File: config.mk
export PLATFORM = ihp-sg13g2
export DESIGN_NAME = aidan_mcnay_iter_divider
export DESIGN_NICKNAME = d
export VERILOG_FILES = /design/src/rtl/aidan_mcnay_iter_divider_pkg.sv /design/src/rtl/aidan_mcnay_div_step.sv /design/src/rtl/aidan_mcnay_iter_divider.sv
export SDC_FILE = /design/constraint.sdc
export NUM_CORES = 1
export LEC_CHECK = 0
export ABC_AREA = 1
export BUFFER_PORTS_ARGS = -buffer_cell sg13g2_buf_4
export CAP_MARGIN = 20
export CORE_ASPECT_RATIO = 1.25
export CORE_MARGIN = 17
export CORE_UTILIZATION = 51
export DETAILED_ROUTE_END_ITERATION = 16
export PLACE_DENSITY = 0.87
export SLEW_MARGIN = 20
export SYNTH_ARGS = -nofsm -noshare
export SYNTH_HDL_FRONTEND = slang
export SYNTH_HIERARCHICAL = 1
export SYNTH_SLANG_ARGS = --single-unit
File: constraint.sdc
create_clock -name clk -period 1.8 [get_ports clk]
set_input_delay 0.09 -clock clk [delete_from_list [all_inputs] [get_ports clk]]
set_output_delay 0.09 -clock clk [all_outputs]
set_load 0.02 [all_outputs]
File: src/rtl/aidan_mcnay_iter_divider_pkg.sv
// Shared definitions for the iterative restoring divider: FSM state encoding
// and the width of the step counter.
package aidan_mcnay_iter_divider_pkg;

  typedef enum logic [1:0] {
    IDLE = 2'd0,
    CALC = 2'd1,
    DONE = 2'd2
  } state_t;

  // The step counter is loaded with nbits itself, so it needs room for that value.
  function automatic int ctr_width(input int n);
    return $clog2(n + 1);
  endfunction

endpackage

File: src/rtl/aidan_mcnay_div_step.sv
// One combinational restoring-division step: shift the next dividend bit into
// the partial remainder and subtract the divisor if it fits.
module aidan_mcnay_div_step
  import aidan_mcnay_iter_divider_pkg::*;
#(
  parameter int nbits = 16
) (
  input  logic [nbits:0]   p,
  input  logic [nbits-1:0] q,
  input  logic [nbits-1:0] divisor,
  output logic [nbits:0]   p_next,
  output logic [nbits-1:0] q_next
);

  logic [nbits+1:0] p_shift;
  logic [nbits:0]   diff;
  logic             fits;

  // The top bit of p is always zero between steps, because a restored remainder
  // is smaller than the divisor. It is still carried into the compare so that
  // the compare is exact for any input.
  assign p_shift = {p, q[nbits-1]};
  assign fits    = (p_shift >= {2'b00, divisor});
  assign diff    = p_shift[nbits:0] - {1'b0, divisor};

  // Select the restored or reduced remainder and shift the new quotient bit in.
  // NOTE: every output of a combinational block gets a value on every path, so no latch is inferred.
  always_comb begin
    p_next = p_shift[nbits:0];
    if (fits) p_next = diff;
    q_next = {q[nbits-2:0], fits};
  end

endmodule

File: src/rtl/aidan_mcnay_iter_divider.sv
// Iterative restoring unsigned divider with val/rdy request and response
// streams. One quotient bit is produced per cycle, and one operation is in
// flight at a time.
module aidan_mcnay_iter_divider
  import aidan_mcnay_iter_divider_pkg::*;
#(
  parameter int nbits = 16
) (
  input  logic             clk,
  input  logic             reset,
  input  logic             istream_val,
  output logic             istream_rdy,
  input  logic [nbits-1:0] dividend,
  input  logic [nbits-1:0] divisor,
  output logic             ostream_val,
  input  logic             ostream_rdy,
  output logic [nbits-1:0] quotient,
  output logic [nbits-1:0] remainder
);

  localparam int CW = ctr_width(nbits);

  state_t           state;
  state_t           state_next;
  logic [nbits:0]   p_reg;
  logic [nbits:0]   p_step;
  logic [nbits-1:0] q_reg;
  logic [nbits-1:0] q_step;
  logic [nbits-1:0] d_reg;
  logic [CW-1:0]    cnt;
  logic             req_xfer;
  logic             resp_xfer;

  assign req_xfer  = istream_val & istream_rdy;
  assign resp_xfer = ostream_val & ostream_rdy;

  aidan_mcnay_div_step #(.nbits(nbits)) u_step (
    .p       (p_reg),
    .q       (q_reg),
    .divisor (d_reg),
    .p_next  (p_step),
    .q_next  (q_step)
  );

  // State register. Reset aborts any operation in flight.
  // NOTE: sequential state uses non-blocking assignments, so every flop samples pre-edge values.
  always_ff @(posedge clk or negedge reset) begin
    if (!reset) state <= IDLE;
    else        state <= state_next;
  end

  // Next-state logic. The counter value 1 marks the last of the nbits steps.
  always_comb begin
    state_next = state;
    case (state)
      IDLE:    if (req_xfer)       state_next = CALC;
      CALC:    if (cnt == CW'(1))  state_next = DONE;
      DONE:    if (resp_xfer)      state_next = IDLE;
      default:                     state_next = IDLE;
    endcase
  end

  // Handshake outputs are pure decodes of the state register.
  always_comb begin
    istream_rdy = (state == IDLE);
    ostream_val = (state == DONE);
  end

  // Operand, partial-remainder and counter registers. They are cleared on reset
  // so the outputs are deterministic even outside DONE.
  always_ff @(posedge clk or negedge reset) begin
    if (!reset) begin
      p_reg <= '0;
      q_reg <= '0;
      d_reg <= '0;
      cnt   <= '0;
    end else begin
      case (state)
        IDLE: begin
          if (req_xfer) begin
            d_reg <= divisor;
            q_reg <= dividend;
            p_reg <= '0;
            cnt   <= CW'(nbits);
          end
        end
        CALC: begin
          p_reg <= p_step;
          q_reg <= q_step;
          cnt   <= cnt - 1'b1;
        end
        default: ;
      endcase
    end
  end

  // Results are read straight from the registers, which hold steady in DONE.
  assign quotient  = q_reg;
  assign remainder = p_reg[nbits-1:0];

endmodule
==> results of run 1 <==
cells by family (layout without fill, tap and decap cells):
kind of cell,count (synthesis),after routing
mux,16,16
xor+xnor,16,16
simple gates,176,176
buf+inv,92,234
compound gates,83,83
flops,56,56
worst min-delay path by stage:
stage,cells past startpoint,slack [ns],end
2_1_floorplan,0,0.19,cnt[0]$_DFFE_PN0P_
3_3_place_gp,2,0.28,d_reg[8]$_DFFE_PN0P_
3_5_place_dp,2,0.29,d_reg[4]$_DFFE_PN0P_
4_1_cts,2,0.03,d_reg[9]$_DFFE_PN0P_
5_1_grt,2,0.01,d_reg[6]$_DFFE_PN0P_
6_report,2,0.04,d_reg[9]$_DFFE_PN0P_
layer usage:
metal | GRT usage (%) | up-vias | share of wire (%)
Metal1 | - | 1691 | -
Metal2 | 25.2 | 1468 | 56
Metal3 | 11.4 | 147 | 37
Metal4 | 0.899 | 2 | 7.1
Metal5 | 0 | - | 0.0078
critical path: stages (launching register included):
cell,delay (ns)
dfrbpq_2,0.20
inv_2,0.04
nor2_2,0.04
o21ai_1,0.11
nand2_1,0.09
nand2_2,0.05
nand2_2,0.05
nand2_2,0.05
nand2_2,0.07
buf_1,0.08
nand2_2,0.05
nand2_2,0.06
nand2_2,0.04
nand3_1,0.11
nand2_1,0.11
nand3_1,0.09
nand2_1,0.06
nand2_1,0.05
nand2_1,0.05
nand2_1,0.08
nand2_2,0.05
nand2_1,0.07
nand2_1,0.05
nand3_1,0.09
nand2_1,0.05
inv_1,0.03
o21ai_1,0.08
cell type report:
class                   count  area share, %
flip-flops and latches     56           35.1
multi-input cells         291           35.4
clock buffers              16           2.32
inverters                  45           3.20
repair buffers            173           23.9
per-stage QoR:
stage	hold slack, ns	worst slack, ns
finish	0.0360	-0.208
CTS	0.0276	-0.0767
global route	0.0136	-0.363
detailed placement	0.285	-0.108
floorplan	0.187	0.0391
global placement	0.284	0.0151
cell usage in the layout, fill, tap and decap left out:
cell type	instances
buf_2	1
a21oi_1	29
nand2b_1	25
buf_4	78
inv_1	42
nor3_1	2
nor2_2	5
nand2_2	22
dfrbpq_1	52
a21o_1	1
or2_1	2
mux2_1	16
a22oi_1	2
inv_2	3
nor2_1	42
xor2_1	4
a21oi_2	3
nor2b_1	5
o21ai_1	48
nand3b_1	1
buf_8	7
xnor2_1	12
nand3_1	14
nand2_1	56
and2_1	2
buf_1	103
dfrbpq_2	4
repair_timing:
item,CTS,global route
pin swaps,11,16
endpoints found under the setup margin,17,18
resized for setup,20,10
setup buffers,67,6
==> metrics.cfg, run 1 <==
[finish]
multi_input_area_um2=2770
drive_gt1_share_pct=21.2
synthToLayoutAreaGrowth_pct=27.4
final_cells=581
seq_area_um2=2750
diodes=0
largest_reg_flops=17
finalNetCount=612
fillers=556
fin_area_um2=7830
fin_util_pct=68.5

[clocking]
clock_latency_ns=0.24
root_buffer=buf_4
cts_buffers=9
cts.sinks=56
cts_hold_buf=0
cts_tree=done
htree_num_levels=3
clk_path_buf_depth=2
clk_pin_slew_ns=0.06

[synth]
synthMuxAreaShare_pct=4.73
synth_comb_area_leader=simple AND/OR/NAND/NOR gates
netlist_area_um2=6140
yosysSeqAreaShare_pct=44.7
synthXorXnorAreaFrac_pct=3.78
yosysTopAreaCell=dfrbpq_1
synth.distinct_cells=26
yosys_register_bits=56
synthTopCellsByArea=dfrbpq_1, nand2_1, o21ai_1
synth-warning-count=4
synth_top_flop_cell=dfrbpq_1
yosysMostFrequentCell=nand2_1
syn-num-nets=475
synth_top_area_share_pct=44.7
synth_cells=439
synth_compound_area_share_pct=12.5
synth-simple-area-share_pct=23.1
yosys-top-cells-count=nand2_1, dfrbpq_1, o21ai_1, nor2_1, inv_1
synth_area_per_cell_um2=14.0

[floorplanning]
die_h_um=157
die_w_um=132
fp.dieArea_um2=20700
nWellTaps=0
row_count=31
initial_core_util_pct=53.8
fp.coreArea_um2=11400
io_pins=70

[global_route]
grt_pass1_wl_mm=20.8
grtUsageTotal_pct=8.89
grt-ovfl-total=0
antenna_found_initial=0
grt_pass1_vias=3234
grt_start_max_net_pins=9

[sta]
drv_fanout=0
hold_viol=0
finalCritPeriodShare_pct=112
min_period_ns=2.01
rsz0062_at_grt=yes
finClkSkew_ns=0.00779
fin_tns_setup_ns=-2.73
slew_headroom_pct=86.8
finalSetupViolCount=17
fmax_mhz=498
worst_pin_slew_ns=0.330
drv_slew=0
fin_ws_ns=-0.208

[place]
gp_congestion=0.523
io_buffers=69
place_area_um2=7040
dp_hpwl_mm=8.79
placed_cells=505

[routing]
drc_errors=0
drtIter0Drc=220
wl_metal4_um=911
wl_metal2_mm=7.23
vias=3308
wl_per_cell_um=22.1
vias_per_cell=5.69
routed_wl_mm=12.9
dr.pass1.iters=4
wl_metal3_mm=4.71
postRouteAntennaNets=0

[setup_path]
cp_data_required_time_ns=1.91
r2r-end=p_reg[15]$_DFFE_PN0P_
crit_end=p_reg[15]$_DFFE_PN0P_
reg2reg_depth=26
worst-setup-path-type=flop to flop
critPathMaxFanout=2
critPathLaunchType=flop
crit_start=d_reg[1]$_DFFE_PN0P_
critPathCaptureType=flop
cp.arrival_ns=2.12
ff2ff_setup_slack_ns=-0.21
rr_startpoint=d_reg[1]$_DFFE_PN0P_

[hold_path]
hold_start=divisor[9]
hold_path_class=primary input to flop

[status]
violations=setup timing
status=finished, violations left

[job]
drv_cap=0

Power of run 1 is left out: the tool's default activity adds up to more than one toggle a clock period on the data nets, which glitch-free logic cannot reach.
==> inputs of run 2 (changes only) <==
--- a/config.mk
+++ b/config.mk
@@ -12,7 +12,7 @@
 export CORE_MARGIN = 17
 export CORE_UTILIZATION = 51
 export DETAILED_ROUTE_END_ITERATION = 16
-export PLACE_DENSITY = 0.87
+export PLACE_DENSITY = 0.78
 export SLEW_MARGIN = 20
 export SYNTH_ARGS = -nofsm -noshare
 export SYNTH_HDL_FRONTEND = slang
==> run 2 against run 1 <==
Compared with the run above: the flow still finishes with violations (setup timing); sequential share of layout area decreased by 2.2 points; hold slack got worse by 0.0043 ns; final cell count increased by 11%; clock-buffer cell count unchanged; critical path depth increased by 1; fmax decreased by 12%; worst setup slack got worse by 0.28 ns; critical endpoint unchanged.
==> metrics.cfg, run 2 (synthesis gave the netlist of run 1 again) <==
[status]
status=finished, violations left
violations=setup timing

[finish]
layout_commonest_cell=buf_1
finalNetCount=675  ; +10%
fin_util_pct=73.0  ; +4.5 points
diodes=0  ; unchanged
final_cells=644  ; +11%
drive_gt1_share_pct=20.3  ; -0.83 points
synthToLayoutAreaGrowth_pct=35.8
layout_common_cells=buf_1, buf_4, dfrbpq_1
largest_reg_flops=17  ; unchanged

[setup_path]
critPathLaunchType=flop
critPathCaptureType=flop
ff2ff_setup_slack_ns=-0.49  ; -0.28 ns
slowest_delay_ns=0.21  ; about the same
cpMostUsedCell=nand2_1
cp_slowest_cell=dfrbpq_1
r2r-end=p_reg[15]$_DFFE_PN0P_
rr_startpoint=d_reg[1]$_DFFE_PN0P_
cp_top_family=simple AND/OR/NAND/NOR gates
critPathMaxFanout=2  ; unchanged
cp.arrival_ns=2.38  ; +0.26 ns
worst-setup-path-type=flop to flop
reg2reg_depth=27  ; +3.8%
crit_buf_inv=4  ; +1
cp_data_required_time_ns=1.90  ; about the same

[floorplanning]
row_count=31  ; unchanged
fp.dieArea_um2=20700  ; unchanged
die_h_um=157  ; unchanged
initial_core_util_pct=53.8  ; unchanged
fp.coreArea_um2=11400  ; unchanged
die_w_um=132  ; unchanged
io_pins=70  ; unchanged
nWellTaps=0  ; unchanged

[sta]
whs_ns=0.0318  ; -0.00426 ns
drv_slew=0  ; unchanged
fin_ws_ns=-0.488  ; -0.281 ns
slew_headroom_pct=87.7  ; +0.90 points
rsz0062_at_grt=yes
worst_pin_slew_ns=0.307  ; -0.0227 ns
fmax_mhz=437  ; -12%
drv_fanout=0  ; unchanged
hold_viol=0  ; unchanged
finClkSkew_ns=0.0151  ; +0.00734 ns
finalSetupViolCount=19  ; +2
finalCritPeriodShare_pct=127  ; +16 points
min_period_ns=2.29  ; +0.281 ns

[global_route]
grt-ovfl-total=0  ; unchanged
grt_pass1_wl_mm=22.0  ; +5.8%
grtUsageTotal_pct=9.50  ; +0.61 points
grt_pass1_vias=3430  ; +6.1%
antenna_found_initial=0  ; unchanged
grt_start_max_net_pins=9  ; unchanged

[place]
io_buffers=69  ; unchanged
placed_cells=507  ; +0.40%
dp_hpwl_mm=8.73  ; -0.62%
gp_congestion=0.544  ; +3.9%

[hold_path]
whs_endpoint=d_reg[4]$_DFFE_PN0P_
min_path_cells=2  ; unchanged
hold_path_class=primary input to flop
hold_start=divisor[4]

[routing]
wl_per_cell_um=23.8  ; +7.6%
drc_errors=0  ; unchanged
postRouteAntennaNets=0  ; unchanged
drtIter0Drc=312  ; +42%
routed_wl_mm=15.3  ; +19%
vias=3783  ; +14%
dr.pass1.iters=4  ; unchanged
vias_per_cell=5.87  ; +3.2%

[clocking]
htree_num_levels=3  ; unchanged
clk_pin_slew_ns=0.06  ; about the same
cts_tree=done
root_buffer=buf_4
clk_path_buf_depth=2  ; unchanged
cts_buffers=9  ; unchanged
cts.sinks=56  ; unchanged
clock_latency_ns=0.24  ; about the same

[job]
drv_cap=0  ; unchanged

[run 2: timing repair]
action / in CTS / in global routing
hold buffers: 0 / 0
pin swaps: 5 / 12
gates resized for setup: 22 / 18
setup endpoints to repair: 16 / 18
setup buffers: 102 / 35
[run 2: worst max-delay path by stage]
stage | startpoint | to | slack, ns | depth (start not counted)
floorplan | quotient[15]$_DFFE_PN0P_ | p_reg[7]$_DFFE_PN0P_ | 0.04 | 23
detailed placement | p_reg[0]$_DFFE_PN0P_ | p_reg[13]$_DFFE_PN0P_ | -0.14 | 23
global route | d_reg[1]$_DFFE_PN0P_ | p_reg[15]$_DFFE_PN0P_ | -0.62 | 27
CTS | d_reg[1]$_DFFE_PN0P_ | p_reg[13]$_DFFE_PN0P_ | -0.08 | 24
finish | d_reg[1]$_DFFE_PN0P_ | p_reg[15]$_DFFE_PN0P_ | -0.49 | 27
global placement | d_reg[1]$_DFFE_PN0P_ | p_reg[0]$_DFFE_PN0P_ | -0.02 | 24
[run 2: layout make-up]
class | instances | area (um2)
Multi-Input combinational cell | 291 | 2780
Inverter | 45 | 250
Sequential cell | 56 | 2750
Fill cell | 516 | 3080
Timing Repair Buffer | 236 | 2380
Clock buffer | 16 | 181
[run 2: routing by layer]
layer   up-vias  wire length (um)  GRT usage (%)
Metal1     1815                 -              -
Metal2     1747              8010           27.1
Metal3      216              5670           12.3
Metal4        5              1630          0.784
Metal5        -                27              0
[run 2: metrics by stage]
stage               TNS [ns]  setup slack (ns)  area (um2)
floorplan                  0            0.0391        6140
global placement     -0.0879           -0.0214        7050
detailed placement     -1.28            -0.135        7050
CTS                   -0.605           -0.0760        8090
global route           -9.41            -0.620        8340
finish                 -6.83            -0.488        8340
Power of run 2 is left out for the same reason.
==> inputs of run 3 (changes only) <==
--- a/config.mk
+++ b/config.mk
@@ -12,6 +12,7 @@
 export CORE_MARGIN = 17
 export CORE_UTILIZATION = 51
 export DETAILED_ROUTE_END_ITERATION = 16
+export MAX_ROUTING_LAYER = Metal4
 export PLACE_DENSITY = 0.78
 export SLEW_MARGIN = 20
 export SYNTH_ARGS = -nofsm -noshare
==> run 3 against run 2 <==
Compared with the run above: the run still ends with setup timing unresolved; non-clock buffer count down 1; via count decreased by 0.95%; design area about the same; hold slack better by 0.0054 ns; largest cell class unchanged; clock skew fell by 0.0054 ns; fmax up 3.8%.
==> metrics.cfg, run 3 (synthesis gave the netlist of run 1 again) <==
[status]
status=finished, violations left
violations=setup timing

[sta]
whs_ns=0.0372  ; +0.00545 ns
drv_slew=0  ; unchanged
rsz0062_at_grt=yes
drv_fanout=0  ; unchanged
fin_ws_ns=-0.404  ; +0.0845 ns
finalCritPeriodShare_pct=122  ; -4.7 points
fmax_mhz=454  ; +3.8%
hold_viol=0  ; unchanged
min_period_ns=2.20  ; -0.0845 ns
fin_tns_setup_ns=-6.64  ; +0.187 ns
slew_headroom_pct=88.2  ; +0.42 points
finClkSkew_ns=0.00976  ; -0.00538 ns
finalSetupViolCount=19  ; unchanged
worst_pin_slew_ns=0.297  ; -0.0105 ns

[clocking]
cts_tree=done
root_buffer=buf_4
cts.sinks=56  ; unchanged
clk_path_buf_depth=2  ; unchanged
cts_hold_buf=0  ; unchanged
clock_latency_ns=0.24  ; about the same
cts_buffers=9  ; unchanged
htree_num_levels=3  ; unchanged
clk_pin_slew_ns=0.06  ; about the same

[finish]
fillers=516  ; unchanged
seq_area_um2=2750  ; unchanged
fin_util_pct=73.0  ; about the same
layout_common_cells=buf_1, buf_4, dfrbpq_1
drive_gt1_share_pct=20.4  ; +0.032 points
layout_commonest_cell=buf_1
synthToLayoutAreaGrowth_pct=35.7  ; about the same
largest_reg_flops=17  ; unchanged
diodes=0  ; unchanged
finalNetCount=674  ; -0.15%
multi_input_area_um2=2780  ; unchanged

[routing]
wl_metal3_mm=5.71  ; +0.72%
drc_errors=0  ; unchanged
vias=3747  ; -0.95%
wl_per_cell_um=23.5  ; -1.4%
postRouteAntennaNets=0  ; unchanged
vias_per_cell=5.83  ; -0.80%
drtIter0Drc=338  ; +8.3%
wl_metal4_mm=1.47  ; -9.9%
wl_metal2_mm=7.92  ; -1.1%
routed_wl_mm=15.1  ; -1.6%
dr.pass1.iters=5  ; +1

[hold_path]
min_path_cells=2  ; unchanged
whs_endpoint=d_reg[4]$_DFFE_PN0P_
hold_path_class=primary input to flop
hold_start=divisor[4]

[global_route]
grtUsageTotal_pct=13.3  ; +3.8 points
antenna_found_initial=0  ; unchanged
grt_start_max_net_pins=9  ; unchanged
grt_pass1_vias=3446  ; +0.47%
grt-ovfl-total=0  ; unchanged
grt_pass1_wl_mm=22.0  ; +0.36%

[setup_path]
worst-setup-path-type=flop to flop
cp_data_required_time_ns=1.91  ; about the same
ff2ff_setup_slack_ns=-0.40  ; +0.08 ns
critPathLaunchType=flop
r2r-end=p_reg[8]$_DFFE_PN0P_
cpMostUsedCell=nand2_2
slowest_delay_ns=0.21  ; about the same
critPathCaptureType=flop
rr_startpoint=d_reg[1]$_DFFE_PN0P_
critPathMaxFanout=5  ; +3
reg2reg_depth=25  ; -7.4%
cp.arrival_ns=2.31  ; -0.07 ns
cp_slowest_cell=dfrbpq_1

[floorplanning]
fp.coreArea_um2=11400  ; unchanged
nWellTaps=0  ; unchanged
die_h_um=157  ; unchanged
io_pins=70  ; unchanged
row_count=31  ; unchanged
die_w_um=132  ; unchanged
initial_core_util_pct=53.8  ; unchanged
fp.dieArea_um2=20700  ; unchanged

[place]
io_buffers=69  ; unchanged
dp_hpwl_mm=8.73  ; unchanged
gp_congestion=0.679  ; +25%

[job]
drv_cap=0  ; unchanged

run 3: cell types whose count changed in the layout (fill, tap and decap cells not counted):
cell / before / now
buf_1: 159 / 158
run 3: worst max-delay path, delay by kind of cell (launching register included):
family / cells / cell delay (ns)
buf+inv: 4 / 0.30
flops: 1 / 0.21
compound gates: 4 / 0.40
simple gates: 17 / 1.19
run 3: through the flow:
stage	instance area, um2	instances	setup slack, ns
final	8330	643	-0.404
after global routing	8330	643	-0.582
after CTS	8090	624	-0.0760
after global placement	7050	507	-0.0214
after floorplan	6140	439	0.0391
after detailed placement	7050	507	-0.135
run 3: routing by layer:
layer / global-route usage [%] / vias to the layer above / part of all wire [%]
Metal5: - / - / 0
Metal4: 0.784 / 0 / 9.7
Metal3: 12.2 / 221 / 38
Metal2: 27.3 / 1714 / 52
Metal1: - / 1812 / -
run 3: repair_timing:
| item | 4_1_cts | 5_1_grt |
|---|---|---|
| pin swaps | 5 | 12 |
| setup buffers | 102 | 35 |
| gates resized for setup | 22 | 18 |
| setup endpoints to repair | 16 | 18 |
run 3: worst max-delay path by stage:
stage | startpoint | end | slack, ns | cells after the start
finish | d_reg[1]$_DFFE_PN0P_ | p_reg[8]$_DFFE_PN0P_ | -0.40 | 25
detailed placement | p_reg[0]$_DFFE_PN0P_ | p_reg[13]$_DFFE_PN0P_ | -0.14 | 23
CTS | d_reg[1]$_DFFE_PN0P_ | p_reg[13]$_DFFE_PN0P_ | -0.08 | 24
global route | d_reg[1]$_DFFE_PN0P_ | p_reg[13]$_DFFE_PN0P_ | -0.58 | 25
global placement | d_reg[1]$_DFFE_PN0P_ | p_reg[0]$_DFFE_PN0P_ | -0.02 | 24
floorplan | quotient[15]$_DFFE_PN0P_ | p_reg[7]$_DFFE_PN0P_ | 0.04 | 23
run 3: final cells by class:
class	count	share of cell area, %
multi-input cells	291	33.4
flip-flops and latches	56	33.0
repair buffers	235	28.5
clock buffers	16	2.18
inverters	45	3.01
Power of run 3 is left out for the same reason.
